Note: the PDK is modified. The flow below ran on IHP SG13G2 with a modified .lib file, in which the cells' delays, pin capacitances and power were randomly rescaled. The results are therefore not those of the original IHP SG13G2. The other PDK files (.lef, .gds, wire RC) are unchanged.

--- config.mk ---
export PLATFORM = ihp-sg13g2
export DESIGN_NAME = reg_write_arbiter
export DESIGN_NICKNAME = d
export VERILOG_FILES = /design/src/rtl/reg_write_arbiter.sv
export SDC_FILE = /design/constraint.sdc
export NUM_CORES = 1
export LEC_CHECK = 0
export ABC_AREA = 0
export BUFFER_PORTS_ARGS = -buffer_cell sg13g2_buf_2
export CAP_MARGIN = 10
export CORE_AREA = 20 20 83 86
export CTS_CLUSTER_SIZE = 4
export DETAILED_ROUTE_END_ITERATION = 8
export DIE_AREA = 0 0 103 106
export GPL_TIMING_DRIVEN = 0
export LIB_FILES = /design/modified/sg13g2_stdcell_typ_1p20V_25C.lib
export PLACE_DENSITY = 0.7
export SYNTH_ARGS = -nofsm -noshare
export SYNTH_HDL_FRONTEND = slang
export SYNTH_SLANG_ARGS = --single-unit
--- constraint.sdc ---
create_clock -name CLK -period 1.1 [get_ports CLK]
set_input_delay 0.055 -clock CLK [delete_from_list [all_inputs] [get_ports CLK]]
set_output_delay 0.055 -clock CLK [all_outputs]
set_load 0.01 [all_outputs]
--- src/rtl/reg_write_arbiter.sv ---
// Round-robin / fixed-priority arbiter for a load-enable register bank: one write per edge.
// Requests sampled at edge k drive registered GNT/LOAD_EN/REG_IN in cycle k+1. A requester holds its request until it sees its grant.
module reg_write_arbiter #(
    parameter int NUM_REQ    = 4,
    parameter int DATA_WIDTH = 2,
    parameter int NUM_REGS   = 4,
    parameter int ADDR_WIDTH = 2
) (
    input  logic                             CLK,
    input  logic                             RST,
    input  logic                             MODE,
    input  logic [NUM_REQ-1:0]               REQ,
    input  logic [NUM_REQ*ADDR_WIDTH-1:0]    WADDR,
    input  logic [NUM_REQ*DATA_WIDTH-1:0]    WDATA,
    output logic [NUM_REQ-1:0]               GNT,
    output logic [NUM_REGS-1:0]              LOAD_EN,
    output logic [DATA_WIDTH-1:0]            REG_IN,
    output logic                             ERR,
    output logic                             BUSY
);

    localparam int PTR_W = $clog2(NUM_REQ);

    logic [PTR_W-1:0]      ptr;
    logic [PTR_W-1:0]      ptr_nxt;
    logic [NUM_REQ-1:0]    elig;
    logic [PTR_W-1:0]      win;
    logic                  win_vld;
    logic [NUM_REQ-1:0]    gnt_nxt;
    logic [ADDR_WIDTH-1:0] win_addr;
    logic [DATA_WIDTH-1:0] win_data;
    logic                  addr_ok;
    logic [NUM_REGS-1:0]   load_nxt;

    logic [ADDR_WIDTH-1:0] addr_arr [NUM_REQ];
    logic [DATA_WIDTH-1:0] data_arr [NUM_REQ];

    for (genvar i = 0; i < NUM_REQ; i++) begin : g_unpack
        assign addr_arr[i] = WADDR[i*ADDR_WIDTH +: ADDR_WIDTH];
        assign data_arr[i] = WDATA[i*DATA_WIDTH +: DATA_WIDTH];
    end

    // The requester granted last cycle is masked so a held REQ cannot write twice in a row.
    assign elig = REQ & ~GNT;

    always_comb begin
        int base;
        int idx;
        win     = '0;
        win_vld = 1'b0;
        base    = MODE ? 0 : int'(ptr);
        idx     = 0;
        for (int k = 0; k < NUM_REQ; k++) begin
            idx = base + k;
            if (idx >= NUM_REQ) begin
                idx = idx - NUM_REQ;
            end
            if (!win_vld && elig[idx]) begin
                win_vld = 1'b1;
                win     = PTR_W'(idx);
            end
        end
    end

    assign win_addr = addr_arr[win];
    assign win_data = data_arr[win];
    assign addr_ok  = 32'(win_addr) < 32'(NUM_REGS);
    assign ptr_nxt  = (win == PTR_W'(NUM_REQ - 1)) ? '0 : win + 1'b1;

    always_comb begin
        gnt_nxt  = '0;
        load_nxt = '0;
        for (int i = 0; i < NUM_REQ; i++) begin
            gnt_nxt[i] = win_vld && (win == PTR_W'(i));
        end
        for (int r = 0; r < NUM_REGS; r++) begin
            load_nxt[r] = win_vld && addr_ok && (32'(win_addr) == 32'(r));
        end
    end

    always_ff @(posedge CLK or posedge RST) begin
        if (RST) begin
            GNT     <= '0;
            LOAD_EN <= '0;
            REG_IN  <= '0;
            ERR     <= 1'b0;
            ptr     <= '0;
        end else if (win_vld) begin
            GNT     <= gnt_nxt;
            LOAD_EN <= load_nxt;
            REG_IN  <= win_data;
            ERR     <= !addr_ok;
            ptr     <= ptr_nxt;
        end else begin
            // REG_IN and the pointer hold while idle.
            GNT     <= '0;
            LOAD_EN <= '0;
            ERR     <= 1'b0;
        end
    end

    assign BUSY = |GNT;

endmodule

--- ihp-sg13g2_excerpts/config.mk ---
# From ihp-sg13g2/config.mk (excerpt)
# The design's config.mk overrides what is set with ?=.
export DONT_USE_CELLS += \
sg13g2_lgcp_1 \
sg13g2_sighold \
sg13g2_slgcp_1 \
sg13g2_dfrbp_2
export MIN_ROUTING_LAYER    ?= Metal2
export MAX_ROUTING_LAYER    ?= Metal5
--- ihp-sg13g2_excerpts/tech.lef ---
# From ihp-sg13g2/lef/sg13g2_tech.lef (excerpt)
LAYER Metal2
  TYPE ROUTING ;
  DIRECTION VERTICAL ;
  PITCH 0.48 ;
  WIDTH 0.20 ;
END Metal2
LAYER Metal3
  TYPE ROUTING ;
  DIRECTION HORIZONTAL ;
  PITCH 0.42 ;
  WIDTH 0.20 ;
END Metal3
LAYER Metal4
  TYPE ROUTING ;
  DIRECTION VERTICAL ;
  PITCH 0.48 ;
  WIDTH 0.20 ;
END Metal4
LAYER Metal5
  TYPE ROUTING ;
  DIRECTION HORIZONTAL ;
  PITCH 0.42 ;
  WIDTH 0.20 ;
END Metal5
# From ihp-sg13g2/lef/sg13g2_stdcell.lef (excerpt)
SITE CoreSite
  CLASS CORE ;
  SIZE 0.48 BY 3.78 ;
END CoreSite
--- ihp-sg13g2_excerpts/setRC.tcl ---
# From ihp-sg13g2/setRC.tcl (excerpt)
# kohm/um and pF/um, for estimates until the routed wires are extracted.
set_layer_rc -layer Metal2 -resistance 2.53519E-03 -capacitance 1.69121E-04
set_layer_rc -layer Metal3 -resistance 1.54329E-03 -capacitance 1.82832E-04
set_layer_rc -layer Metal4 -resistance 6.31424E-04 -capacitance 1.66454E-04
set_layer_rc -layer Metal5 -resistance 6.84051E-04 -capacitance 8.57431E-05
set_wire_rc -signal -resistance 2.07259E-03 -capacitance 1.73072E-04
set_wire_rc -clock -resistance 2.48603E-03 -capacitance 1.44812E-04
--- ihp-sg13g2_excerpts/modified/cells.lib ---
/* modified .lib (not the original values) */
/* An excerpt, not the whole library; the values are the modified ones that the flow read. It holds,
   for a selection of cell families, the type with the most instances after synthesis of the first
   run. Some cells of the worst setup path after layout of the first run are included. Some of that
   path's arcs have their delay table, with only the index points near the path's slews and loads.
   Where several tables fit an arc's edges, the slowest sets its delay; tables that set no delay on
   this path are left out. Further tables are examples, with their first few index points only.
   Everything else is left out. */
/* /design/modified/sg13g2_stdcell_typ_1p20V_25C.lib (modified) */
library (sg13g2_stdcell_typ_1p20V_25C) {
  delay_model : table_lookup;
  capacitive_load_unit (1,pf);
  leakage_power_unit : "1pW";
  time_unit : "1ns";
  voltage_unit : "1V";
  input_threshold_pct_fall : 50;
  input_threshold_pct_rise : 50;
  nom_voltage : 1.2;
  output_threshold_pct_fall : 50;
  output_threshold_pct_rise : 50;
  slew_lower_threshold_pct_fall : 20;
  slew_lower_threshold_pct_rise : 20;
  slew_upper_threshold_pct_fall : 80;
  slew_upper_threshold_pct_rise : 80;
  power_lut_template (POWER_7x7ds1) {
    variable_1 : input_transition_time;
    variable_2 : total_output_net_capacitance;
  }
  lu_table_template (TIMING_DELAY_7x7ds1) {
    variable_1 : input_net_transition;
    variable_2 : total_output_net_capacitance;
  }
  power_lut_template (passive_POWER_7x1ds1) {
    variable_1 : input_transition_time;
  }
  cell (sg13g2_a21oi_1) {
    area : 9.072;
    cell_leakage_power : 83.5682;
    pin (Y) {
      direction : "output";
      function : "!((A1*A2)+B1)";
      max_capacitance : 0.3;
      internal_power () {
        related_pin : "B1";
        rise_power (POWER_7x7ds1) {
          index_1 ("0.0186, 0.0966, 0.174");
          index_2 ("0.001, 0.0234");
          values ( \
            "0.00295441, 0.00354387", \
            "0.0028761, 0.00321601", \
            "0.00307897, 0.00311517" \
          );
        }
      }
    }
    pin (A1) {
      direction : "input";
      capacitance : 0.00382768;
      rise_capacitance : 0.00379212;
      fall_capacitance : 0.00386324;
    }
    pin (A2) {
      direction : "input";
      capacitance : 0.00387285;
      rise_capacitance : 0.00393169;
      fall_capacitance : 0.00381401;
    }
    pin (B1) {
      direction : "input";
      capacitance : 0.00365543;
      rise_capacitance : 0.00374498;
      fall_capacitance : 0.00356589;
    }
  }
  cell (sg13g2_a221oi_1) {
    area : 14.5152;
    pin (Y) {
      direction : "output";
      function : "!((A1*A2)+(B1*B2)+C1)";
      max_capacitance : 0.3;
      timing () {
        related_pin : "B2";
        timing_sense : negative_unate;
        timing_type : combinational;
        when : "(A1 * !A2 * B1 * !C1)";
        cell_rise (TIMING_DELAY_7x7ds1) {
          index_1 ("0.0186, 0.0966");
          index_2 ("0.001, 0.0234");
          values ( \
            "0.0558147, 0.159588", \
            "0.0708588, 0.175547" \
          );
        }
      }
    }
    pin (A1) {
      direction : "input";
      capacitance : 0.00376752;
      rise_capacitance : 0.00373539;
      fall_capacitance : 0.00379965;
    }
    pin (A2) {
      direction : "input";
      capacitance : 0.00381314;
      rise_capacitance : 0.00387447;
      fall_capacitance : 0.00375182;
    }
    pin (B1) {
      direction : "input";
      capacitance : 0.00371415;
      rise_capacitance : 0.00370359;
      fall_capacitance : 0.00372472;
    }
    pin (B2) {
      direction : "input";
      capacitance : 0.00383615;
      rise_capacitance : 0.00391827;
      fall_capacitance : 0.00375404;
    }
    pin (C1) {
      direction : "input";
      capacitance : 0.00362699;
      rise_capacitance : 0.00372538;
      fall_capacitance : 0.00352861;
    }
  }
  cell (sg13g2_and2_1) {
    area : 9.072;
    cell_leakage_power : 214.672;
    pin (X) {
      direction : "output";
      function : "(A*B)";
      max_capacitance : 0.3;
      timing () {
        related_pin : "A";
        timing_sense : positive_unate;
        timing_type : combinational;
        cell_rise (TIMING_DELAY_7x7ds1) {
          index_1 ("0.0186, 0.0966");
          index_2 ("0.001, 0.0234, 0.039");
          values ( \
            "0.0430934, 0.0878033, 0.11621", \
            "0.0640167, 0.109359, 0.137717" \
          );
        }
      }
    }
    pin (A) {
      direction : "input";
      capacitance : 0.00279682;
      rise_capacitance : 0.00279881;
      fall_capacitance : 0.00279481;
    }
    pin (B) {
      direction : "input";
      capacitance : 0.00278973;
      rise_capacitance : 0.00284845;
      fall_capacitance : 0.00273101;
    }
  }
  cell (sg13g2_buf_8) {
    area : 23.5872;
    cell_leakage_power : 831.228;
    pin (X) {
      direction : "output";
      function : "A";
      max_capacitance : 2.4;
      timing () {
        related_pin : "A";
        timing_sense : positive_unate;
        timing_type : combinational;
        cell_rise (TIMING_DELAY_7x7ds1) {
          index_1 ("0.0186, 0.0966, 0.174");
          index_2 ("0.001, 0.1872");
          values ( \
            "0.0446963, 0.102969", \
            "0.0749428, 0.134156", \
            "0.0946208, 0.155405" \
          );
        }
      }
    }
    pin (A) {
      direction : "input";
      capacitance : 0.0114781;
      rise_capacitance : 0.0116699;
      fall_capacitance : 0.0112864;
    }
  }
  cell (sg13g2_dfrbpq_1) {
    area : 48.9888;
    cell_leakage_power : 459.464;
    pin (Q) {
      direction : "output";
      function : "IQ";
      max_capacitance : 0.3;
    }
    pin (CLK) {
      direction : "input";
      capacitance : 0.00290816;
      rise_capacitance : 0.00311782;
      fall_capacitance : 0.00266357;
      internal_power () {
        rise_power (passive_POWER_7x1ds1) {
          index_1 ("0.0186, 0.0966");
          values ( \
            "0.0131457, 0.012686" \
          );
        }
      }
    }
    pin (D) {
      direction : "input";
      capacitance : 0.0014906;
      rise_capacitance : 0.00148001;
      fall_capacitance : 0.00150121;
    }
    pin (RESET_B) {
      direction : "input";
      capacitance : 0.00534099;
      rise_capacitance : 0.00535142;
      fall_capacitance : 0.0053323;
    }
    ff (IQ,IQN) {
      clear : "RESET_B'";
      clocked_on : "CLK";
      next_state : "D";
    }
  }
  cell (sg13g2_dfrbpq_2) {
    area : 50.8032;
    pin (Q) {
      direction : "output";
      function : "IQ";
      max_capacitance : 0.6;
      timing () {
        related_pin : "CLK";
        timing_sense : non_unate;
        timing_type : rising_edge;
        cell_rise (TIMING_DELAY_7x7ds1) {
          index_1 ("0.0186, 0.0966, 0.174");
          index_2 ("0.001, 0.0468");
          values ( \
            "0.139008, 0.198573", \
            "0.170173, 0.229732", \
            "0.191493, 0.251038" \
          );
        }
      }
    }
    pin (CLK) {
      direction : "input";
      capacitance : 0.00291801;
      rise_capacitance : 0.00312802;
      fall_capacitance : 0.002673;
    }
    pin (D) {
      direction : "input";
      capacitance : 0.00149444;
      rise_capacitance : 0.001484;
      fall_capacitance : 0.0015049;
    }
    pin (RESET_B) {
      direction : "input";
      capacitance : 0.00538726;
      rise_capacitance : 0.00539813;
      fall_capacitance : 0.00537819;
    }
    ff (IQ,IQN) {
      clear : "RESET_B'";
      clocked_on : "CLK";
      next_state : "D";
    }
  }
  cell (sg13g2_inv_1) {
    area : 5.4432;
    cell_leakage_power : 69.9336;
    pin (Y) {
      direction : "output";
      function : "!(A)";
      max_capacitance : 0.3;
      timing () {
        related_pin : "A";
        timing_sense : negative_unate;
        timing_type : combinational;
        cell_rise (TIMING_DELAY_7x7ds1) {
          index_1 ("0.0186, 0.0966");
          index_2 ("0.001, 0.0234");
          values ( \
            "0.0129558, 0.053485", \
            "0.025095, 0.0802488" \
          );
        }
      }
    }
    pin (A) {
      direction : "input";
      capacitance : 0.0041578;
      rise_capacitance : 0.00423284;
      fall_capacitance : 0.00408278;
    }
  }
  cell (sg13g2_mux2_1) {
    area : 18.144;
    cell_leakage_power : 216.778;
    pin (X) {
      direction : "output";
      function : "(!S*A0)+(S*A1)";
      max_capacitance : 0.3;
      internal_power () {
        related_pin : "S";
        rise_power (POWER_7x7ds1) {
          index_1 ("0.0186, 0.0966");
          index_2 ("0.001, 0.0234");
          values ( \
            "0.0124352, 0.0129566", \
            "0.01231, 0.012805" \
          );
        }
      }
    }
    pin (A0) {
      direction : "input";
      capacitance : 0.00411521;
      rise_capacitance : 0.00417805;
      fall_capacitance : 0.00405236;
    }
    pin (A1) {
      direction : "input";
      capacitance : 0.00426922;
      rise_capacitance : 0.00433181;
      fall_capacitance : 0.00420663;
    }
    pin (S) {
      direction : "input";
      capacitance : 0.00747446;
      rise_capacitance : 0.00754295;
      fall_capacitance : 0.00740596;
    }
  }
  cell (sg13g2_mux4_1) {
    area : 38.1024;
    pin (X) {
      direction : "output";
      function : "(A0*(!S0*!S1))+(A1*(S0*!S1))+(A2*(!S0*S1))+(A3*(S0*S1))";
      max_capacitance : 0.3;
      timing () {
        related_pin : "S0";
        timing_sense : negative_unate;
        timing_type : combinational;
        when : "(A2 * !A3 * S1)";
        cell_fall (TIMING_DELAY_7x7ds1) {
          index_1 ("0.0186, 0.0966");
          index_2 ("0.001, 0.0234");
          values ( \
            "0.138333, 0.195803", \
            "0.166444, 0.223814" \
          );
        }
      }
    }
    pin (A0) {
      direction : "input";
      capacitance : 0.00411795;
      rise_capacitance : 0.0041823;
      fall_capacitance : 0.0040536;
    }
    pin (A1) {
      direction : "input";
      capacitance : 0.00408442;
      rise_capacitance : 0.00414481;
      fall_capacitance : 0.00402403;
    }
    pin (A2) {
      direction : "input";
      capacitance : 0.00411595;
      rise_capacitance : 0.00417774;
      fall_capacitance : 0.00405416;
    }
    pin (A3) {
      direction : "input";
      capacitance : 0.00420736;
      rise_capacitance : 0.00426742;
      fall_capacitance : 0.00414729;
    }
    pin (S0) {
      direction : "input";
      capacitance : 0.0122082;
      rise_capacitance : 0.0145494;
      fall_capacitance : 0.00986701;
    }
    pin (S1) {
      direction : "input";
      capacitance : 0.00742671;
      rise_capacitance : 0.00750848;
      fall_capacitance : 0.00734494;
    }
  }
  cell (sg13g2_nand4_1) {
    area : 10.8864;
    cell_leakage_power : 71.426;
    pin (Y) {
      direction : "output";
      function : "!(A*B*C*D)";
      max_capacitance : 0.3;
      timing () {
        related_pin : "A";
        timing_sense : negative_unate;
        timing_type : combinational;
        cell_rise (TIMING_DELAY_7x7ds1) {
          index_1 ("0.0186, 0.0966");
          index_2 ("0.001, 0.0234");
          values ( \
            "0.0228937, 0.076232", \
            "0.0441213, 0.112558" \
          );
        }
      }
    }
    pin (A) {
      direction : "input";
      capacitance : 0.00367492;
      rise_capacitance : 0.00371516;
      fall_capacitance : 0.00363466;
    }
    pin (B) {
      direction : "input";
      capacitance : 0.00385324;
      rise_capacitance : 0.00397693;
      fall_capacitance : 0.00372952;
    }
    pin (C) {
      direction : "input";
      capacitance : 0.00387721;
      rise_capacitance : 0.00401718;
      fall_capacitance : 0.00373724;
    }
    pin (D) {
      direction : "input";
      capacitance : 0.00383916;
      rise_capacitance : 0.00399523;
      fall_capacitance : 0.0036831;
    }
  }
  cell (sg13g2_nor2b_1) {
    area : 9.072;
    cell_leakage_power : 177.151;
    pin (Y) {
      direction : "output";
      function : "!(A+!B_N)";
      max_capacitance : 0.3;
    }
    pin (A) {
      direction : "input";
      capacitance : 0.00342047;
      rise_capacitance : 0.00350693;
      fall_capacitance : 0.00333401;
    }
    pin (B_N) {
      direction : "input";
      capacitance : 0.00265114;
      rise_capacitance : 0.00268647;
      fall_capacitance : 0.00261582;
    }
  }
  cell (sg13g2_nor2b_2) {
    area : 12.7008;
    pin (Y) {
      direction : "output";
      function : "!(A+!B_N)";
      max_capacitance : 0.6;
      timing () {
        related_pin : "B_N";
        timing_sense : positive_unate;
        timing_type : combinational;
        cell_rise (TIMING_DELAY_7x7ds1) {
          index_1 ("0.0186, 0.0966");
          index_2 ("0.001, 0.0468");
          values ( \
            "0.0384931, 0.104851", \
            "0.0571262, 0.123542" \
          );
        }
      }
    }
    pin (A) {
      direction : "input";
      capacitance : 0.00663583;
      rise_capacitance : 0.00681874;
      fall_capacitance : 0.00645294;
    }
    pin (B_N) {
      direction : "input";
      capacitance : 0.00313615;
      rise_capacitance : 0.00318827;
      fall_capacitance : 0.00308403;
    }
  }
  cell (sg13g2_o21ai_1) {
    area : 9.072;
    cell_leakage_power : 97.5128;
    pin (Y) {
      direction : "output";
      function : "!((A1+A2)*B1)";
      max_capacitance : 0.3;
      timing () {
        related_pin : "A1";
        timing_sense : negative_unate;
        timing_type : combinational;
        cell_rise (TIMING_DELAY_7x7ds1) {
          index_1 ("0.0186, 0.0966");
          index_2 ("0.001, 0.0234, 0.039");
          values ( \
            "0.0427786, 0.143121, 0.21183", \
            "0.0610229, 0.16386, 0.23275" \
          );
        }
      }
    }
    pin (A1) {
      direction : "input";
      capacitance : 0.00343898;
      rise_capacitance : 0.00353346;
      fall_capacitance : 0.0033445;
    }
    pin (A2) {
      direction : "input";
      capacitance : 0.00340741;
      rise_capacitance : 0.00359809;
      fall_capacitance : 0.00321673;
    }
    pin (B1) {
      direction : "input";
      capacitance : 0.00327382;
      rise_capacitance : 0.00336561;
      fall_capacitance : 0.00318203;
    }
  }
  cell (sg13g2_or2_2) {
    area : 10.8864;
    pin (X) {
      direction : "output";
      function : "(A+B)";
      max_capacitance : 0.6;
      timing () {
        related_pin : "A";
        timing_sense : positive_unate;
        timing_type : combinational;
        cell_rise (TIMING_DELAY_7x7ds1) {
          index_1 ("0.0966, 0.174");
          index_2 ("0.001, 0.0468");
          values ( \
            "0.0702793, 0.117325", \
            "0.0887263, 0.137165" \
          );
        }
      }
    }
    pin (A) {
      direction : "input";
      capacitance : 0.00363501;
      rise_capacitance : 0.00361767;
      fall_capacitance : 0.00365237;
    }
    pin (B) {
      direction : "input";
      capacitance : 0.00337977;
      rise_capacitance : 0.00345732;
      fall_capacitance : 0.00330221;
    }
  }
  cell (sg13g2_or3_1) {
    area : 12.7008;
    cell_leakage_power : 126.8;
    pin (X) {
      direction : "output";
      function : "(A+B+C)";
      max_capacitance : 0.3;
    }
    pin (A) {
      direction : "input";
      capacitance : 0.00383946;
      rise_capacitance : 0.00385512;
      fall_capacitance : 0.00382382;
    }
    pin (B) {
      direction : "input";
      capacitance : 0.00374089;
      rise_capacitance : 0.00379528;
      fall_capacitance : 0.0036865;
    }
    pin (C) {
      direction : "input";
      capacitance : 0.00355656;
      rise_capacitance : 0.0036991;
      fall_capacitance : 0.00341403;
    }
  }
  cell (sg13g2_tielo) {
    area : 7.2576;
    cell_leakage_power : 90.2429;
    pin (L_LO) {
      direction : "output";
      function : "0";
    }
  }
  cell (sg13g2_xor2_1) {
    area : 14.5152;
    cell_leakage_power : 214.388;
    pin (X) {
      direction : "output";
      function : "(A^B)";
      max_capacitance : 0.3;
      timing () {
        related_pin : "A";
        timing_sense : non_unate;
        timing_type : combinational;
        cell_rise (TIMING_DELAY_7x7ds1) {
          index_1 ("0.0186, 0.0966, 0.174");
          index_2 ("0.001, 0.0234");
          values ( \
            "0.0369975, 0.12012", \
            "0.0550239, 0.140973", \
            "0.0660555, 0.158527" \
          );
        }
      }
    }
    pin (A) {
      direction : "input";
      capacitance : 0.00815828;
      rise_capacitance : 0.00825538;
      fall_capacitance : 0.00806117;
    }
    pin (B) {
      direction : "input";
      capacitance : 0.00729257;
      rise_capacitance : 0.00740781;
      fall_capacitance : 0.00717732;
    }
  }
}
(results with the modified .lib)
After elaboration in Yosys (flattened, before gate mapping)
Index checks and enable logic that the tools add are counted.
{"block": "op_classes", "n_mux": 34, "bitwise_logic": 3, "order_cmp": 9, "add_sub_neg": 8, "reduce_logical": 17, "eq_ne": 6}
{"operator": "less-than comparator 32 x 4 -> 1 bit (second input constant)", "count": 4}
{"operator": "2-to-1 mux 32 bit", "count": 4}
{"operator": "2-to-1 mux 2 bit", "count": 10}
{"operator": "greater-or-equal comparator 3 bit (second input constant)", "count": 4}
{"operator": "2-to-1 mux 1 bit", "count": 12}
{"operator": "subtractor 3 x 3 -> 4 bit (second input constant)", "count": 3}
{"operator": "logical AND 1 bit", "count": 11}
{"operator": "binary-select mux 1 bit (select 2 bit)", "count": 4}
{"operator": "binary-select mux 2 bit (select 2 bit)", "count": 2}
{"operator": "== test 2 bit (second input constant)", "count": 4}
{"operator": "2-to-1 mux 4 bit", "count": 2}
{"operator": "adder 2 x 2 -> 3 bit (second input constant)", "count": 2}
{"operator": "bitwise AND 4 bit", "count": 1}
{"operator": "== test 2 x 1 -> 1 bit (second input constant)", "count": 2}
{"operator": "zero test 2 bit", "count": 2}
{"operator": "inverter 4 bit", "count": 1}
{"operator": "OR reduction 4 bit", "count": 1}
{"operator": "subtractor 2 x 3 -> 4 bit (second input constant)", "count": 1}
{"operator": "adder 2 x 1 -> 3 bit (second input constant)", "count": 1}
{"operator": "greater-or-equal comparator 2 x 3 -> 1 bit (second input constant)", "count": 1}
{"operator": "zero test 1 bit", "count": 3}
{"operator": "inverter 2 -> 3 bit", "count": 1}
{"operator": "adder 2 x 1 -> 2 bit (second input constant)", "count": 1}
{"block": "word_totals", "register_bits": 12, "output_inout_bits": 12, "word_cells": 81}

Longest topological paths before layout
Gate-level depths: netlist of the first run.
{"block": "depth", "depth_word": 23, "ltp_mapped": 8, "depth_no_buf": 7}

Worst setup path after synthesis of the first run
No wires, ideal clock.
{"block": "synth_timing", "path_type": "register -> register", "startpoint": "register ptr[0]", "endpoint": "register LOAD_EN[2]", "slack_ns": 0.120, "setup_time_ns": 0.097, "t_required_ns": 1.003, "arrival_time_ns": 0.883, "synth_period_minus_slack_ns": 0.980, "path_stages_with_launch": 9, "path_buffers": 1, "cell_sequence": "dfrbpq_1 > xor2_1 > nand2_1 > a221oi_1 > or2_2 > buf_8 > mux2_2 > nand3b_1 > a21oi_1"}
{"block": "synth_between", "elab_chain_cells": 23, "word_cells_on_any_way": 49}
{"item": "start: declaration", "line_no": "24", "source": "logic [PTR_W-1:0] ptr;"}
{"item": "start signal: assignment", "line_no": "93", "source": "ptr <= ptr_nxt;"}
{"item": "2-to-1 mux 2 bit (*)", "line_no": "51", "source": "base = MODE ? 0 : int'(ptr);"}
{"item": "branches (longest 21 deep; another with subtractor 3 x 3 -> 4 bit)"}
{"item": "2-to-1 mux 4 bit (*)", "line_no": "88", "source": "end else if (win_vld) begin"}
{"item": "end signal: assignment", "line_no": "90", "source": "LOAD_EN <= load_nxt;"}
{"item": "end: declaration", "line_no": "16", "source": "output logic [NUM_REGS-1:0] LOAD_EN,"}
Every way passes the cells marked *. The select of a mux whose other input is x is not followed.
A chain may end at the register's enable or synchronous reset.

Worst setup path in the final report of the first run
{"block": "layout_timing", "startpoint": "register ptr[0]", "endpoint": "register REG_IN[0]"}
{"block": "layout_between", "elab_chain_cells": 20, "word_cells_on_any_way": 46}
{"item": "2-to-1 mux 2 bit (*)", "line_no": "51"}
{"item": "branches (longest 19 deep; another with subtractor 3 x 3 -> 4 bit)"}
{"item": "end signal: assignment", "line_no": "91", "source": "REG_IN <= win_data;"}
{"item": "end: declaration", "line_no": "17", "source": "output logic [DATA_WIDTH-1:0] REG_IN,"}
Marked as above.

Cells and area after synthesis of the first run, for the excerpt's cell types
{"cell": "dfrbpq_1", "count": 12, "total_area_um2": 587.9}
{"cell": "a21oi_1", "count": 9, "total_area_um2": 81.6}
{"cell": "mux2_1", "count": 7, "total_area_um2": 127.0}
{"cell": "nand4_1", "count": 5, "total_area_um2": 54.4}
{"cell": "nor2b_1", "count": 5, "total_area_um2": 45.4}
{"cell": "o21ai_1", "count": 5, "total_area_um2": 45.4}
{"cell": "or3_1", "count": 4, "total_area_um2": 50.8}
{"cell": "inv_1", "count": 4, "total_area_um2": 21.8}
{"cell": "and2_1", "count": 3, "total_area_um2": 27.2}
{"cell": "mux4_1", "count": 2, "total_area_um2": 76.2}
{"cell": "buf_8", "count": 2, "total_area_um2": 47.2}
{"cell": "a221oi_1", "count": 1, "total_area_um2": 14.5}
{"cell": "xor2_1", "count": 1, "total_area_um2": 14.5}
{"cell": "nor2b_2", "count": 1, "total_area_um2": 12.7}
{"cell": "or2_2", "count": 1, "total_area_um2": 10.9}
{"cell": "tielo", "count": 1, "total_area_um2": 7.3}
{"cell": "other types (13)", "count": 28, "total_area_um2": 339.3}
{"cell": "total", "count": 91, "total_area_um2": 1564.0}

Worst setup path after layout of the first run, arc by arc
Extracted parasitics: loads include the wires, and delays are computed at the effective capacitance, not at the whole load.
{"block": "layout_launch", "path_type": "register -> register", "launch_clk_at_ns": 0.1369}
{"cell": "dfrbpq_2", "pins": "CLK to Q", "edges": "rise to rise", "input_wire_delay_ns": 0.0000, "in_slew_ns": 0.0574, "fanout": 4, "output_load_pF": 0.0250, "arc_delay_ns": 0.1856}
{"cell": "nor2b_2", "pins": "B_N to Y", "edges": "rise to rise", "input_wire_delay_ns": 0.0002, "in_slew_ns": 0.0517, "fanout": 4, "output_load_pF": 0.0264, "arc_delay_ns": 0.0830}
{"cell": "mux2_1", "pins": "S to X", "edges": "rise to fall", "input_wire_delay_ns": 0.0004, "in_slew_ns": 0.0606, "fanout": 2, "output_load_pF": 0.0126, "arc_delay_ns": 0.1354}
{"cell": "a221oi_1", "pins": "B2 to Y", "edges": "fall to rise", "input_wire_delay_ns": 0.0001, "in_slew_ns": 0.0440, "fanout": 2, "output_load_pF": 0.0114, "arc_delay_ns": 0.1091}
{"cell": "or2_2", "pins": "A to X", "edges": "rise to rise", "input_wire_delay_ns": 0.0002, "in_slew_ns": 0.1056, "fanout": 2, "output_load_pF": 0.0216, "arc_delay_ns": 0.0934}
{"cell": "buf_8", "pins": "A to X", "edges": "rise to rise", "input_wire_delay_ns": 0.0003, "in_slew_ns": 0.0371, "fanout": 3, "output_load_pF": 0.0304, "arc_delay_ns": 0.0610}
{"cell": "buf_8", "pins": "A to X", "edges": "rise to rise", "input_wire_delay_ns": 0.0001, "in_slew_ns": 0.0228, "fanout": 8, "output_load_pF": 0.0599, "arc_delay_ns": 0.0644}
{"cell": "mux4_1", "pins": "S0 to X", "edges": "rise to fall", "input_wire_delay_ns": 0.0010, "in_slew_ns": 0.0333, "fanout": 1, "output_load_pF": 0.0062, "arc_delay_ns": 0.1569}
{"cell": "mux2_1", "pins": "A1 to X", "edges": "fall to fall", "input_wire_delay_ns": 0.0001, "in_slew_ns": 0.0331, "fanout": 1, "output_load_pF": 0.0018, "arc_delay_ns": 0.0750}
{"block": "layout_capture", "arrival_time_ns": 1.1032, "t_required_ns": 1.1505, "slack_ns": 0.0472}

(results with the modified .lib)
==> metrics.md, run 1 <==
| Metric | Value |
|---|---|
| Worst-skew pair later-pin latency | `0.14 ns` |
| Ys Warns | `1` |
| Worst path required time | `roughly 1.2 ns` |
| Final hold vios | `0` |
| DRC viols | `0` |
| Sequential fraction of the synthesis area | `between 30 and 40%` |
| Synth Cell Area | `1564 um2` |
| Placed cell count | `128` |
| Leakage power | `0.1646 uW` |
| Antenna viol nets, final | `0` |
| Vias/cell | `about 6.0` |
| DPL Wire Length | `2891 um` |
| Internal reg-to-reg setup slack | `0.05 ns` |
| Sinks on Clock Net | `12` |
| # hold bufs at CTS | `0` |
| Critical path class | `reg -> reg` |
| Post-synth top area cell | `dfrbpq_1` |
| Avg Cell Area, Syn | `around 17 um2` |
| Crit path time final | `approximately 1.1 ns` |
| Final WL | `roughly 3700 um` |
| Clock root cell | `buf_2` |
| Fin Clk Skew | `0.009257 ns` |
| Area contributors post-synth | `dfrbpq_1 38%, mux2_1 8.1%, mux2_2 6.4%` |
| HP Class | `in -> reg` |
| Multi-input combinational cell area | `901.8 um2` |
| Share of cells above drive strength 1 | `between 30% and 40%` |
| Cells after Synth | `91` |
| Tcrit/Tclk final | `95.71%` |
| Net total in the final layout | `175` |
| Initial antenna violation count | `0` |
| Fmax | `0.9499 GHz` |
| Vias in the first global route | `855` |
| Max Buffers Root-to-Sink | `2` |
| Metal3 WL post-DR | `1639 um` |
| Worst Setup EP | `REG_IN[0]$_DFFE_PP0P_` |
| Effective utilization at floorplan | `41.44%` |
| DR pass1 iterations | `4` |
| Layout Cells excl Fill | `150` |
| GP Congestion | `~0.55` |
| CTS tree | `done` |
| IO buf count | `33` |
| Post-synth top area share | `around 38%` |
| Run status | `finished, final reports clean` |
| Peak supply drop | `0.007700 V` |
| Ys flop type | `dfrbpq_1` |
| Register area | `approximately 590 um2` |
| Commonest cells post-synth | `12 x dfrbpq_1, 9 x a21oi_1, 7 x mux2_1` |
| WL Metal4 | `119 um` |
| Tapcell Cnt | `0` |
| Initial detailed-routing violation count | `75` |
| Largest net degree at the start of global routing | `9` |
| Slew Limit Fails | `0` |
| Number of antenna diodes | `0` |
| Placed Area | `between 1500 and 2000 um2` |
| Max-fanout violation count | `0` |
| Setup violations, final | `0` |
| Max-slew headroom | `just under 90%` |
| Vias after detailed routing | `899` |
| Reg-to-reg endpoint | `REG_IN[0]$_DFFE_PP0P_` |
| I/O Pins | `35` |
| Layout area overhead | `34.22%` |
| Chip Height | `roughly 110 um` |
| Worst R2R Start | `ptr[0]$_DFFE_PP0P_` |
| Die width | `103 um` |
| All-Layer GR Usage | `4.624%` |
| Core area | `3774 um2` |
| Crit. End Element | `register` |
| # fillers | `224` |
| Number of CTS-inserted buffers | `3` |
| Most numerous cell in the Yosys netlist | `dfrbpq_1` |
| Worst Path Max Fanout | `8` |
| PD cells | `between 1000 and 1500 nW/um2` |
| Reg2Reg Depth | `8` |
| WL/cell | `24.62 um` |
| H-tree levels | `1` |
| Overflow after GRT | `0` |
| Global-route wire length before repair | `5529 um` |
| Cell variety after synth | `29` |
| Metal2 wire length | `about 1900 um` |
| Maximum Capacitance Violations | `0` |
| Startpoint class of the critical path | `register` |
| Setup TNS | `0 ns` |
| Worst Tran Pin Value | `0.2832 ns` |
| DIE AREA | `10920 um2` |
| Row Count | `16` |
| Crit path from | `ptr[0]$_DFFE_PP0P_` |
| Syn nets | `114` |
| Fin area | `about 2100 um2` |
| Endpoint arrival time on the critical path | `1.10 ns` |
| Seq cells post-synth | `12` |
| Clock transition at path regs | `roughly 0.06 ns` |
| Unrepaired setup endpoints after global routing | `false` |
## critical path, stage by stage (launching register included)
cell,delay [ns]
dfrbpq_2,0.19
nor2b_2,0.08
mux2_1,0.14
a221oi_1,0.11
or2_2,0.09
buf_8,0.06
buf_8,0.06
mux4_1,0.16
mux2_1,0.07
## registers in the layout, summed over array words and instances, names as in the netlist
name     cells
GNT          4
LOAD_EN      4
REG_IN       2
ptr          2
## how the worst min path moves through the flow
stage,from,to,slack (ns),depth (start not counted)
after CTS,WADDR[7],LOAD_EN[1]$_DFF_PP0_,0.10,4
final,WADDR[7],LOAD_EN[1]$_DFF_PP0_,0.11,4
after detailed placement,WADDR[7],LOAD_EN[1]$_DFF_PP0_,0.24,4
after global routing,WADDR[7],LOAD_EN[1]$_DFF_PP0_,0.10,4
after global placement,WADDR[7],LOAD_EN[1]$_DFF_PP0_,0.24,4
after floorplan,WADDR[7],LOAD_EN[1]$_DFF_PP0_,0.17,3
## stage by stage
step           total power [uW]  hold WS [ns]  setup WS, ns  utilization, %
2_1_floorplan              2176        0.1717        0.1204               -
3_3_place_gp               2446        0.2370       0.02234           49.38
3_5_place_dp               2504        0.2431       -0.1650           50.14
4_1_cts                    2688        0.1024      0.006383           52.12
5_1_grt                    2940        0.1036      0.004321           55.63
6_report                   2791        0.1085       0.04723           55.63
## report_power, final
group	total, uW	switching [uW]	internal, uW
registers	1120	93.5	1030
clock network	136	86.9	49.3
logic	1540	660	876
## area by class of cell
type / count / area share, %
flip-flops and latches: 12 / 28.18
multi-input cells: 71 / 42.96
tie cells: 1 / 0.3457
plain buffers: 3 / 2.593
inverters: 4 / 1.037
repair buffers: 56 / 23.60
clock buffers: 3 / 1.296
## timing repair
action,4_1_cts,5_1_grt
gates resized for setup,6,4
endpoints found under the setup margin,7,7
pin swaps,1,4
gates cloned,0,0
setup buffers,4,15
## cells by family (layout without fill, tap and decap cells)
kind of cell              count (synthesis)  after routing  synth area share (%)
AOI/OAI and AO/OA                        18             18                 11.37
xor gates and xnor gates                  1              1                0.9281
buffers and inverters                     7             66                 4.873
DFF                                      12             12                 37.59
muxes                                    14             14                 19.37
other                                     1              1                0.4640
and+or+nand+nor                          38             38                 25.41
## per-layer routing
layer | share of wire [%] | track usage, % | up-vias
Metal5 | 0 | 0 | -
Metal1 | - | - | 466
Metal2 | 52 | 12.46 | 413
Metal4 | 3.2 | 0 | 0
Metal3 | 44 | 6.880 | 20
## layout by cell type, fill, tap and decap left out, types with 3 or more instances in the layout
cell | netlist | routed
dfrbpq_1 | 12 | 10
nand2b_2 | 3 | 4
nand3_1 | 4 | 4
mux2_2 | 5 | 5
and2_1 | 3 | 3
buf_1 | 1 | 19
buf_8 | 2 | 3
mux2_1 | 7 | 7
nand4_1 | 5 | 5
buf_2 | 0 | 39
nor2b_1 | 5 | 5
inv_1 | 4 | 4
or3_1 | 4 | 4
a21oi_1 | 9 | 9
o21ai_1 | 5 | 5
Power figures use the tool's default switching activity.
==> run 2: changes to the inputs <==
--- a/config.mk
+++ b/config.mk
@@ -7,7 +7,7 @@
 export LEC_CHECK = 0
 export ABC_AREA = 0
 export BUFFER_PORTS_ARGS = -buffer_cell sg13g2_buf_2
-export CAP_MARGIN = 10
+export CAP_MARGIN = 40
 export CORE_AREA = 20 20 83 86
 export CTS_CLUSTER_SIZE = 4
 export DETAILED_ROUTE_END_ITERATION = 8
@@ -15,6 +15,7 @@
 export GPL_TIMING_DRIVEN = 0
 export LIB_FILES = /design/modified/sg13g2_stdcell_typ_1p20V_25C.lib
 export PLACE_DENSITY = 0.7
+export RECOVER_POWER = 50
 export SYNTH_ARGS = -nofsm -noshare
 export SYNTH_HDL_FRONTEND = slang
 export SYNTH_SLANG_ARGS = --single-unit
==> constraint.sdc (replaced) <==
create_clock -name CLK -period 1.33 [get_ports CLK]
set_input_delay 0.0665 -clock CLK [delete_from_list [all_inputs] [get_ports CLK]]
set_output_delay 0.0665 -clock CLK [all_outputs]
set_load 0.01 [all_outputs]
(results with the modified .lib)
==> run 2 against run 1 <==
Die area stayed put. Routed wire length shrank 6.5%. Power down 23%. Register-to-register slack gained 0.09 ns. Sequential share of layout area rose by 2.6 points. Maximum frequency shrank 12%. Cell area fell by 8.9%. First-iteration DRC count is 5.3% lower. Clock skew up 0.00062 ns. Core utilization fell by 5.0 points. Critical path type unchanged. Critical endpoint unchanged.
==> metrics.md, run 2 (same netlist as run 1, synthesis figures left out) <==
| Metric | Value |
|---|---|
| Cell at the slowest stage of the critical path | `dfrbpq_1 (was dfrbpq_2)` |
| Net total in the final layout | `156 (was 175)` |
| Sinks on Clock Net | `12 (unchanged)` |
| Slew Limit Fails | `0 (unchanged)` |
| Chip Height | `106 um (unchanged)` |
| Max-slew headroom | `89.25% (was 88.70%)` |
| DIE AREA | `10920 um2 (unchanged)` |
| Maximum Capacitance Violations | `0 (unchanged)` |
| I/O Pins | `35 (unchanged)` |
| Worst Path Max Fanout | `8 (unchanged)` |
| Critical path class | `reg -> reg (unchanged)` |
| Core area | `3774 um2 (unchanged)` |
| Clock root cell | `buf_2 (unchanged)` |
| Worst hold margin | `0.1160 ns (was 0.1085 ns)` |
| HP Class | `in -> reg (unchanged)` |
| Setup TNS | `0 ns (unchanged)` |
| Max Buffers Root-to-Sink | `2 (unchanged)` |
| Share of cells above drive strength 1 | `33.59% (was 38.00%)` |
| Startpoint class of the critical path | `register (unchanged)` |
| Row Count | `16 (unchanged)` |
| WL/cell | `26.37 um (was 24.62 um)` |
| Leakage power | `0.1806 uW (was 0.1646 uW)` |
| Initial antenna violation count | `0 (unchanged)` |
| Vias in the first global route | `834 (was 855)` |
| Overflow after GRT | `0 (unchanged)` |
| H-tree levels | `1 (unchanged)` |
| Worst-skew pair later-pin latency | `0.14 ns (about the same)` |
| Largest net degree at the start of global routing | `9 (unchanged)` |
| Global-route wire length before repair | `5349 um (was 5529 um)` |
| All-Layer GR Usage | `4.499% (was 4.624%)` |
| Effective utilization at floorplan | `41.44% (unchanged)` |
| Unrepaired setup endpoints after global routing | `false (unchanged)` |
| Clock transition at path regs | `0.06 ns (about the same)` |
| Commonest cells after routing, fill and taps aside | `32 x buf_2, 12 x dfrbpq_1, 9 x a21oi_1, 9 x buf_1, 7 x mux2_1 (was 39 x buf_2, 19 x buf_1, 10 x dfrbpq_1)` |
| DR pass1 iterations | `4 (unchanged)` |
| Vias/cell | `6.099 (was 5.993)` |
| Endpoint arrival time on the critical path | `1.25 ns (was 1.10 ns)` |
| Number of CTS-inserted buffers | `3 (unchanged)` |
| IO buf count | `33 (unchanged)` |
| Crit path time final | `1.198 ns (was 1.053 ns)` |
| Final hold vios | `0 (unchanged)` |
| Tapcell Cnt | `0 (unchanged)` |
| Fmax | `0.8351 GHz (was 0.9499 GHz)` |
| Tcrit/Tclk final | `90.04% (was 95.71%)` |
| Commonest non-fill, non-tap cell in the layout | `buf_2 (unchanged)` |
| Top Registers | `GNT: 4 flops, LOAD_EN: 4 flops (unchanged)` |
| Worst Tran Pin Value | `0.2694 ns (was 0.2832 ns)` |
| Number of antenna diodes | `0 (unchanged)` |
| Crit. End Element | `register (unchanged)` |
| Layout area overhead | `22.27% (was 34.22%)` |
| DPL Wire Length | `2891 um (unchanged)` |
| GP Congestion | `0.5490 (unchanged)` |
| PD cells | `1129 nW/um2 (was 1330 nW/um2)` |
| Die width | `103 um (unchanged)` |
| WP buf/inv | `2 (unchanged)` |
| CTS tree | `done (unchanged)` |
| Vias after detailed routing | `799 (was 899)` |
| Fin Clk Skew | `0.009875 ns (was 0.009257 ns)` |
| Largest stage delay, worst path | `0.21 ns (was 0.19 ns)` |
| Worst path required time | `1.38 ns (was 1.15 ns)` |
| Setup violations, final | `0 (unchanged)` |
| Antenna viol nets, final | `0 (unchanged)` |
| Crit path max-delay family | `multiplexers (unchanged)` |
| Run status | `finished, final reports clean (unchanged)` |
| Peak supply drop | `0.006783 V (was 0.007700 V)` |
| Max-fanout violation count | `0 (unchanged)` |
| Crit path cell chain | `xor2_1, nand2_1, a221oi_1, or2_2, buf_8, buf_2, mux4_1, mux2_1 (was nor2b_2, mux2_1, a221oi_1, or2_2, buf_8, buf_8, mux4_1, mux2_1)` |
| DRC viols | `0 (unchanged)` |
| Initial detailed-routing violation count | `71 (was 75)` |
| Final WL | `3454 um (was 3693 um)` |
run 2: area by class of cell:
type	count	area, um2
multi-input cells	71	892.7
plain buffers	3	54.43
repair buffers	37	321.1
fillers	232	1862
flip-flops and latches	12	587.9
clock buffers	3	27.22
tie cells	1	7.258
inverters	4	21.77
run 2: path summary, 6_finish.rpt:
check	cells after the start	to	from	slack [ns]
worst max-delay path	8	REG_IN[0]$_DFFE_PP0P_	ptr[0]$_DFFE_PP0P_	0.13
worst min-delay path	4	LOAD_EN[1]$_DFF_PP0_	WADDR[7]	0.12
worst max register to register	8	REG_IN[0]$_DFFE_PP0P_	ptr[0]$_DFFE_PP0P_	0.13
worst min register to register	1	REG_IN[1]$_DFFE_PP0P_	REG_IN[1]$_DFFE_PP0P_	0.26
max in group asynchronous	4	LOAD_EN[1]$_DFF_PP0_	RST	0.88
min in group asynchronous	3	ptr[1]$_DFFE_PP0P_	RST	0.22
run 2: metrics by stage:
step	area [um2]	std cells	utilization (%)	worst slack [ns]	total power [uW]
global placement	1863	124	49.38	0.2523	2023
detailed placement	1892	128	50.14	0.06497	2071
CTS	1920	131	50.87	0.05965	2180
global route	1912	131	50.67	0.05705	2274
finish	1912	131	50.67	0.1325	2159
floorplan	1564	91	-	0.3504	1800
run 2: metal layers:
layer	wire length [um]	track usage, %	vias to the layer above
Metal1	-	-	428
Metal2	1841	12.00	360
Metal3	1574	6.781	11
Metal4	38	0	0
Metal5	0	0	-
run 2: tightest hold or removal path, delay by kind of cell:
family / cells / cell delay, ns
compound gates: 2 / 0.07
buf+inv: 1 / 0.05
simple gates: 1 / 0.04
run 2: where the power goes:
part | switching [uW] | internal [uW]
registers | 76.8 | 841
clock network | 72.5 | 40.8
logic | 503 | 625
total | 653 | 1510
run 2: repair_timing:
action | in CTS | in global routing
endpoints found under the hold margin | 0 | 0
setup endpoints to repair | 0 | 2
setup buffers | 0 | 0
resized for setup | 0 | 1
hold buffers | 0 | 0
==> run 3: changes to the inputs <==
--- a/config.mk
+++ b/config.mk
@@ -9,11 +9,13 @@
 export BUFFER_PORTS_ARGS = -buffer_cell sg13g2_buf_2
 export CAP_MARGIN = 40
 export CORE_AREA = 20 20 83 86
+export CTS_BUF_LIST = sg13g2_buf_8 sg13g2_buf_16
 export CTS_CLUSTER_SIZE = 4
 export DETAILED_ROUTE_END_ITERATION = 8
 export DIE_AREA = 0 0 103 106
 export GPL_TIMING_DRIVEN = 0
 export LIB_FILES = /design/modified/sg13g2_stdcell_typ_1p20V_25C.lib
+export MAX_ROUTING_LAYER = Metal4
 export PLACE_DENSITY = 0.7
 export RECOVER_POWER = 50
 export SYNTH_ARGS = -nofsm -noshare
(results with the modified .lib)
==> run 3 against run 2 <==
Largest cell class unchanged. Non-clock buffer count unchanged. Highest routed layer unchanged. Core utilization increased by 0.91 points. Via count increased by 5.4%. Maximum frequency about the same. Clock skew decreased by 0.0088 ns. Critical path type unchanged. Worst setup slack got worse by 0.0012 ns. Register-to-register slack about the same. Critical endpoint unchanged. Cell area increased by 1.8%. Critical path depth unchanged.
==> metrics.md, run 3 (same netlist as run 1, synthesis figures left out) <==
| Metric | Value |
|---|---|
| Run status | `finished, final reports clean (unchanged)` |
| Top Registers | `GNT: 4 flops, LOAD_EN: 4 flops (unchanged)` |
| Worst path required time | `1.34 ns (was 1.38 ns)` |
| Clock transition at path regs | `0.02 ns (was 0.06 ns)` |
| H-tree levels | `1 (unchanged)` |
| Post-CTS sizing | `0 (unchanged)` |
| Leakage power | `0.1795 uW (was 0.1806 uW)` |
| Number of CTS-inserted buffers | `3 (unchanged)` |
| Crit path time final | `1.199 ns (was 1.198 ns)` |
| Setup violations, final | `0 (unchanged)` |
| Effective utilization at floorplan | `41.44% (unchanged)` |
| Power share of the combinational group | `49.3% (was 52.3%)` |
| Die width | `103 um (unchanged)` |
| WP depth | `8 (unchanged)` |
| Overflow after GRT | `0 (unchanged)` |
| Global-route wire length before repair | `5364 um (was 5349 um)` |
| Min-Delay Path Depth | `4 (unchanged)` |
| I/O Pins | `35 (unchanged)` |
| Worst Tran Pin Value | `0.2864 ns (was 0.2694 ns)` |
| Crit path max-delay family | `multiplexers (unchanged)` |
| Commonest cells after routing, fill and taps aside | `24 x buf_2, 14 x buf_1, 12 x dfrbpq_1 (was 32 x buf_2, 12 x dfrbpq_1, 9 x a21oi_1, 9 x buf_1, 7 x mux2_1)` |
| Largest net degree at the start of global routing | `9 (unchanged)` |
| DIE AREA | `10920 um2 (unchanged)` |
| # fillers | `228 (was 232)` |
| Commonest non-fill, non-tap cell in the layout | `buf_2 (unchanged)` |
| Worst Path Max Fanout | `8 (unchanged)` |
| Pint | `1611 uW (was 1507 uW)` |
| Antenna viol nets, final | `0 (unchanged)` |
| Final setup margin | `0.1313 ns (was 0.1325 ns)` |
| Final WL | `3502 um (was 3454 um)` |
| Hold Path Origin | `WADDR[7] (unchanged)` |
| Unrepaired setup endpoints after global routing | `false (unchanged)` |
| Vias in the first global route | `844 (was 834)` |
| Fin Clk Skew | `0.001070 ns (was 0.009875 ns)` |
| Share of cells above drive strength 1 | `29.77% (was 33.59%)` |
| Setup TNS | `0 ns (unchanged)` |
| WP buf/inv | `2 (unchanged)` |
| Slew Limit Fails | `0 (unchanged)` |
| Layout area overhead | `24.48% (was 22.27%)` |
| All-Layer GR Usage | `6.416% (was 4.499%)` |
| Switching Fraction | `29.39% (was 30.22%)` |
| Seq pwr share | `40.3% (was 42.5%)` |
| DPL Wire Length | `2891 um (unchanged)` |
| Fin area | `1947 um2 (was 1912 um2)` |
| PD cells | `1172 nW/um2 (was 1129 nW/um2)` |
| DR pass1 iterations | `4 (unchanged)` |
| Tapcell Cnt | `0 (unchanged)` |
| Register area | `587.9 um2 (unchanged)` |
| Worst-skew pair later-pin latency | `0.10 ns (was 0.14 ns)` |
| Vias/cell | `6.427 (was 6.099)` |
| GRT Max-Usage Layer | `Metal2 (unchanged)` |
| Max-fanout violation count | `0 (unchanged)` |
| Net total in the final layout | `156 (unchanged)` |
| Crit path cell chain | `xor2_1, nand2_1, a221oi_1, or2_2, buf_8, buf_2, mux4_1, mux2_1 (unchanged)` |
| Clock root cell | `buf_8 (was buf_2)` |
| Peak supply drop | `0.006808 V (was 0.006783 V)` |
| Fmax | `0.8343 GHz (was 0.8351 GHz)` |
| Core area | `3774 um2 (unchanged)` |
| Util after Layout | `51.59% (was 50.67%)` |
| Global routing Metal3 resource utilization | `6.912% (was 6.781%)` |
| Reg2Reg Depth | `8 (unchanged)` |
| Psw | `670.5 uW (was 652.5 uW)` |
| DRC viols | `0 (unchanged)` |
| Max Buffers Root-to-Sink | `2 (unchanged)` |
| GR Layer Usage Metal2 | `12.14% (was 12.00%)` |
| Dpl ws | `0.06497 ns (unchanged)` |
| Clk pwr share | `10.4% (was 5.3%)` |
| Maximum Capacitance Violations | `0 (unchanged)` |
| Internal reg-to-reg setup slack | `0.13 ns (about the same)` |
| # hold bufs at CTS | `0 (unchanged)` |
| Worst R2R Start | `ptr[0]$_DFFE_PP0P_ (unchanged)` |
| Endpoint arrival time on the critical path | `1.21 ns (was 1.25 ns)` |
| Tcrit/Tclk final | `90.12% (was 90.04%)` |
| HP Class | `in -> reg (unchanged)` |
| WL/cell | `26.73 um (was 26.37 um)` |
| Worst Hold Endpoint | `LOAD_EN[1]$_DFF_PP0_ (unchanged)` |
| Placed Area | `1892 um2 (unchanged)` |
| Buffer count from post-CTS setup fixing | `0 (unchanged)` |
| IO buf count | `33 (unchanged)` |
| Number of antenna diodes | `0 (unchanged)` |
| Reg-to-reg endpoint | `REG_IN[0]$_DFFE_PP0P_ (unchanged)` |
| Largest stage delay, worst path | `0.19 ns (was 0.21 ns)` |
| Chip Height | `106 um (unchanged)` |
| Initial antenna violation count | `0 (unchanged)` |
| Cell at the slowest stage of the critical path | `dfrbpq_1 (unchanged)` |
| Vias after detailed routing | `842 (was 799)` |
| GP Congestion | `0.6833 (was 0.5490)` |
| Initial detailed-routing violation count | `57 (was 71)` |
| Multi-input combinational cell area | `892.7 um2 (unchanged)` |
| Row Count | `16 (unchanged)` |
| Sinks on Clock Net | `12 (unchanged)` |
| Crit. End Element | `register (unchanged)` |
| Max-slew headroom | `88.58% (was 89.25%)` |
| Final hold vios | `0 (unchanged)` |
| Startpoint class of the critical path | `register (unchanged)` |
| Metal4 usage | `0% (unchanged)` |
| Critical path class | `reg -> reg (unchanged)` |
| CTS tree | `done (unchanged)` |
-- run 3: cell count changes in the layout (fill, tap and decap cells not counted) --
cell / change
buf_8: +3
buf_2: -8
buf_1: +5
-- run 3: per-layer routing --
metal	up-vias	wire, um
Metal2	398	1831
Metal5	-	0
Metal3	15	1625
Metal4	0	45
Metal1	429	-
-- run 3: area by class of cell --
class	instances	share of cell area, %
multi-input combinational	71	45.85
sequential	12	30.20
timing repair buffer	37	16.03
clock buffer	3	3.635
buffer	3	2.796
inverter	4	1.118
tie	1	0.3728
-- run 3: how the worst max path moves through the flow --
stage | slack, ns | startpoint | endpoint
3_3_place_gp | 0.25 | ptr[1]$_DFFE_PP0P_ | LOAD_EN[2]$_DFF_PP0_
4_1_cts | 0.07 | ptr[0]$_DFFE_PP0P_ | REG_IN[0]$_DFFE_PP0P_
2_1_floorplan | 0.35 | ptr[0]$_DFFE_PP0P_ | LOAD_EN[2]$_DFF_PP0_
6_report | 0.13 | ptr[0]$_DFFE_PP0P_ | REG_IN[0]$_DFFE_PP0P_
5_1_grt | 0.07 | ptr[0]$_DFFE_PP0P_ | REG_IN[0]$_DFFE_PP0P_
3_5_place_dp | 0.06 | ptr[0]$_DFFE_PP0P_ | REG_IN[0]$_DFFE_PP0P_
-- run 3: power groups by stage --
stage               clock, uW  combinational (uW)  sequential [uW]
floorplan                   0                 866              933
detailed placement          0                1140              926
CTS                       242                1150              924
finish                    236                1120              920
global placement            0                1100              923
global route              257                1210              932
-- run 3: worst reg2reg max path: stages (launching register included) --
cell,delay (ns)
dfrbpq_1,0.19
xor2_1,0.10
nand2_1,0.15
a221oi_1,0.13
or2_2,0.09
buf_8,0.06
buf_2,0.12
mux4_1,0.18
mux2_1,0.08
-- run 3: through the flow --
step	power [uW]	cells	hold slack, ns
3_3_place_gp	2023	124	0.2485
2_1_floorplan	1800	91	0.1832
4_1_cts	2312	131	0.1472
6_report	2281	131	0.1489
5_1_grt	2397	131	0.1575
3_5_place_dp	2071	128	0.2494
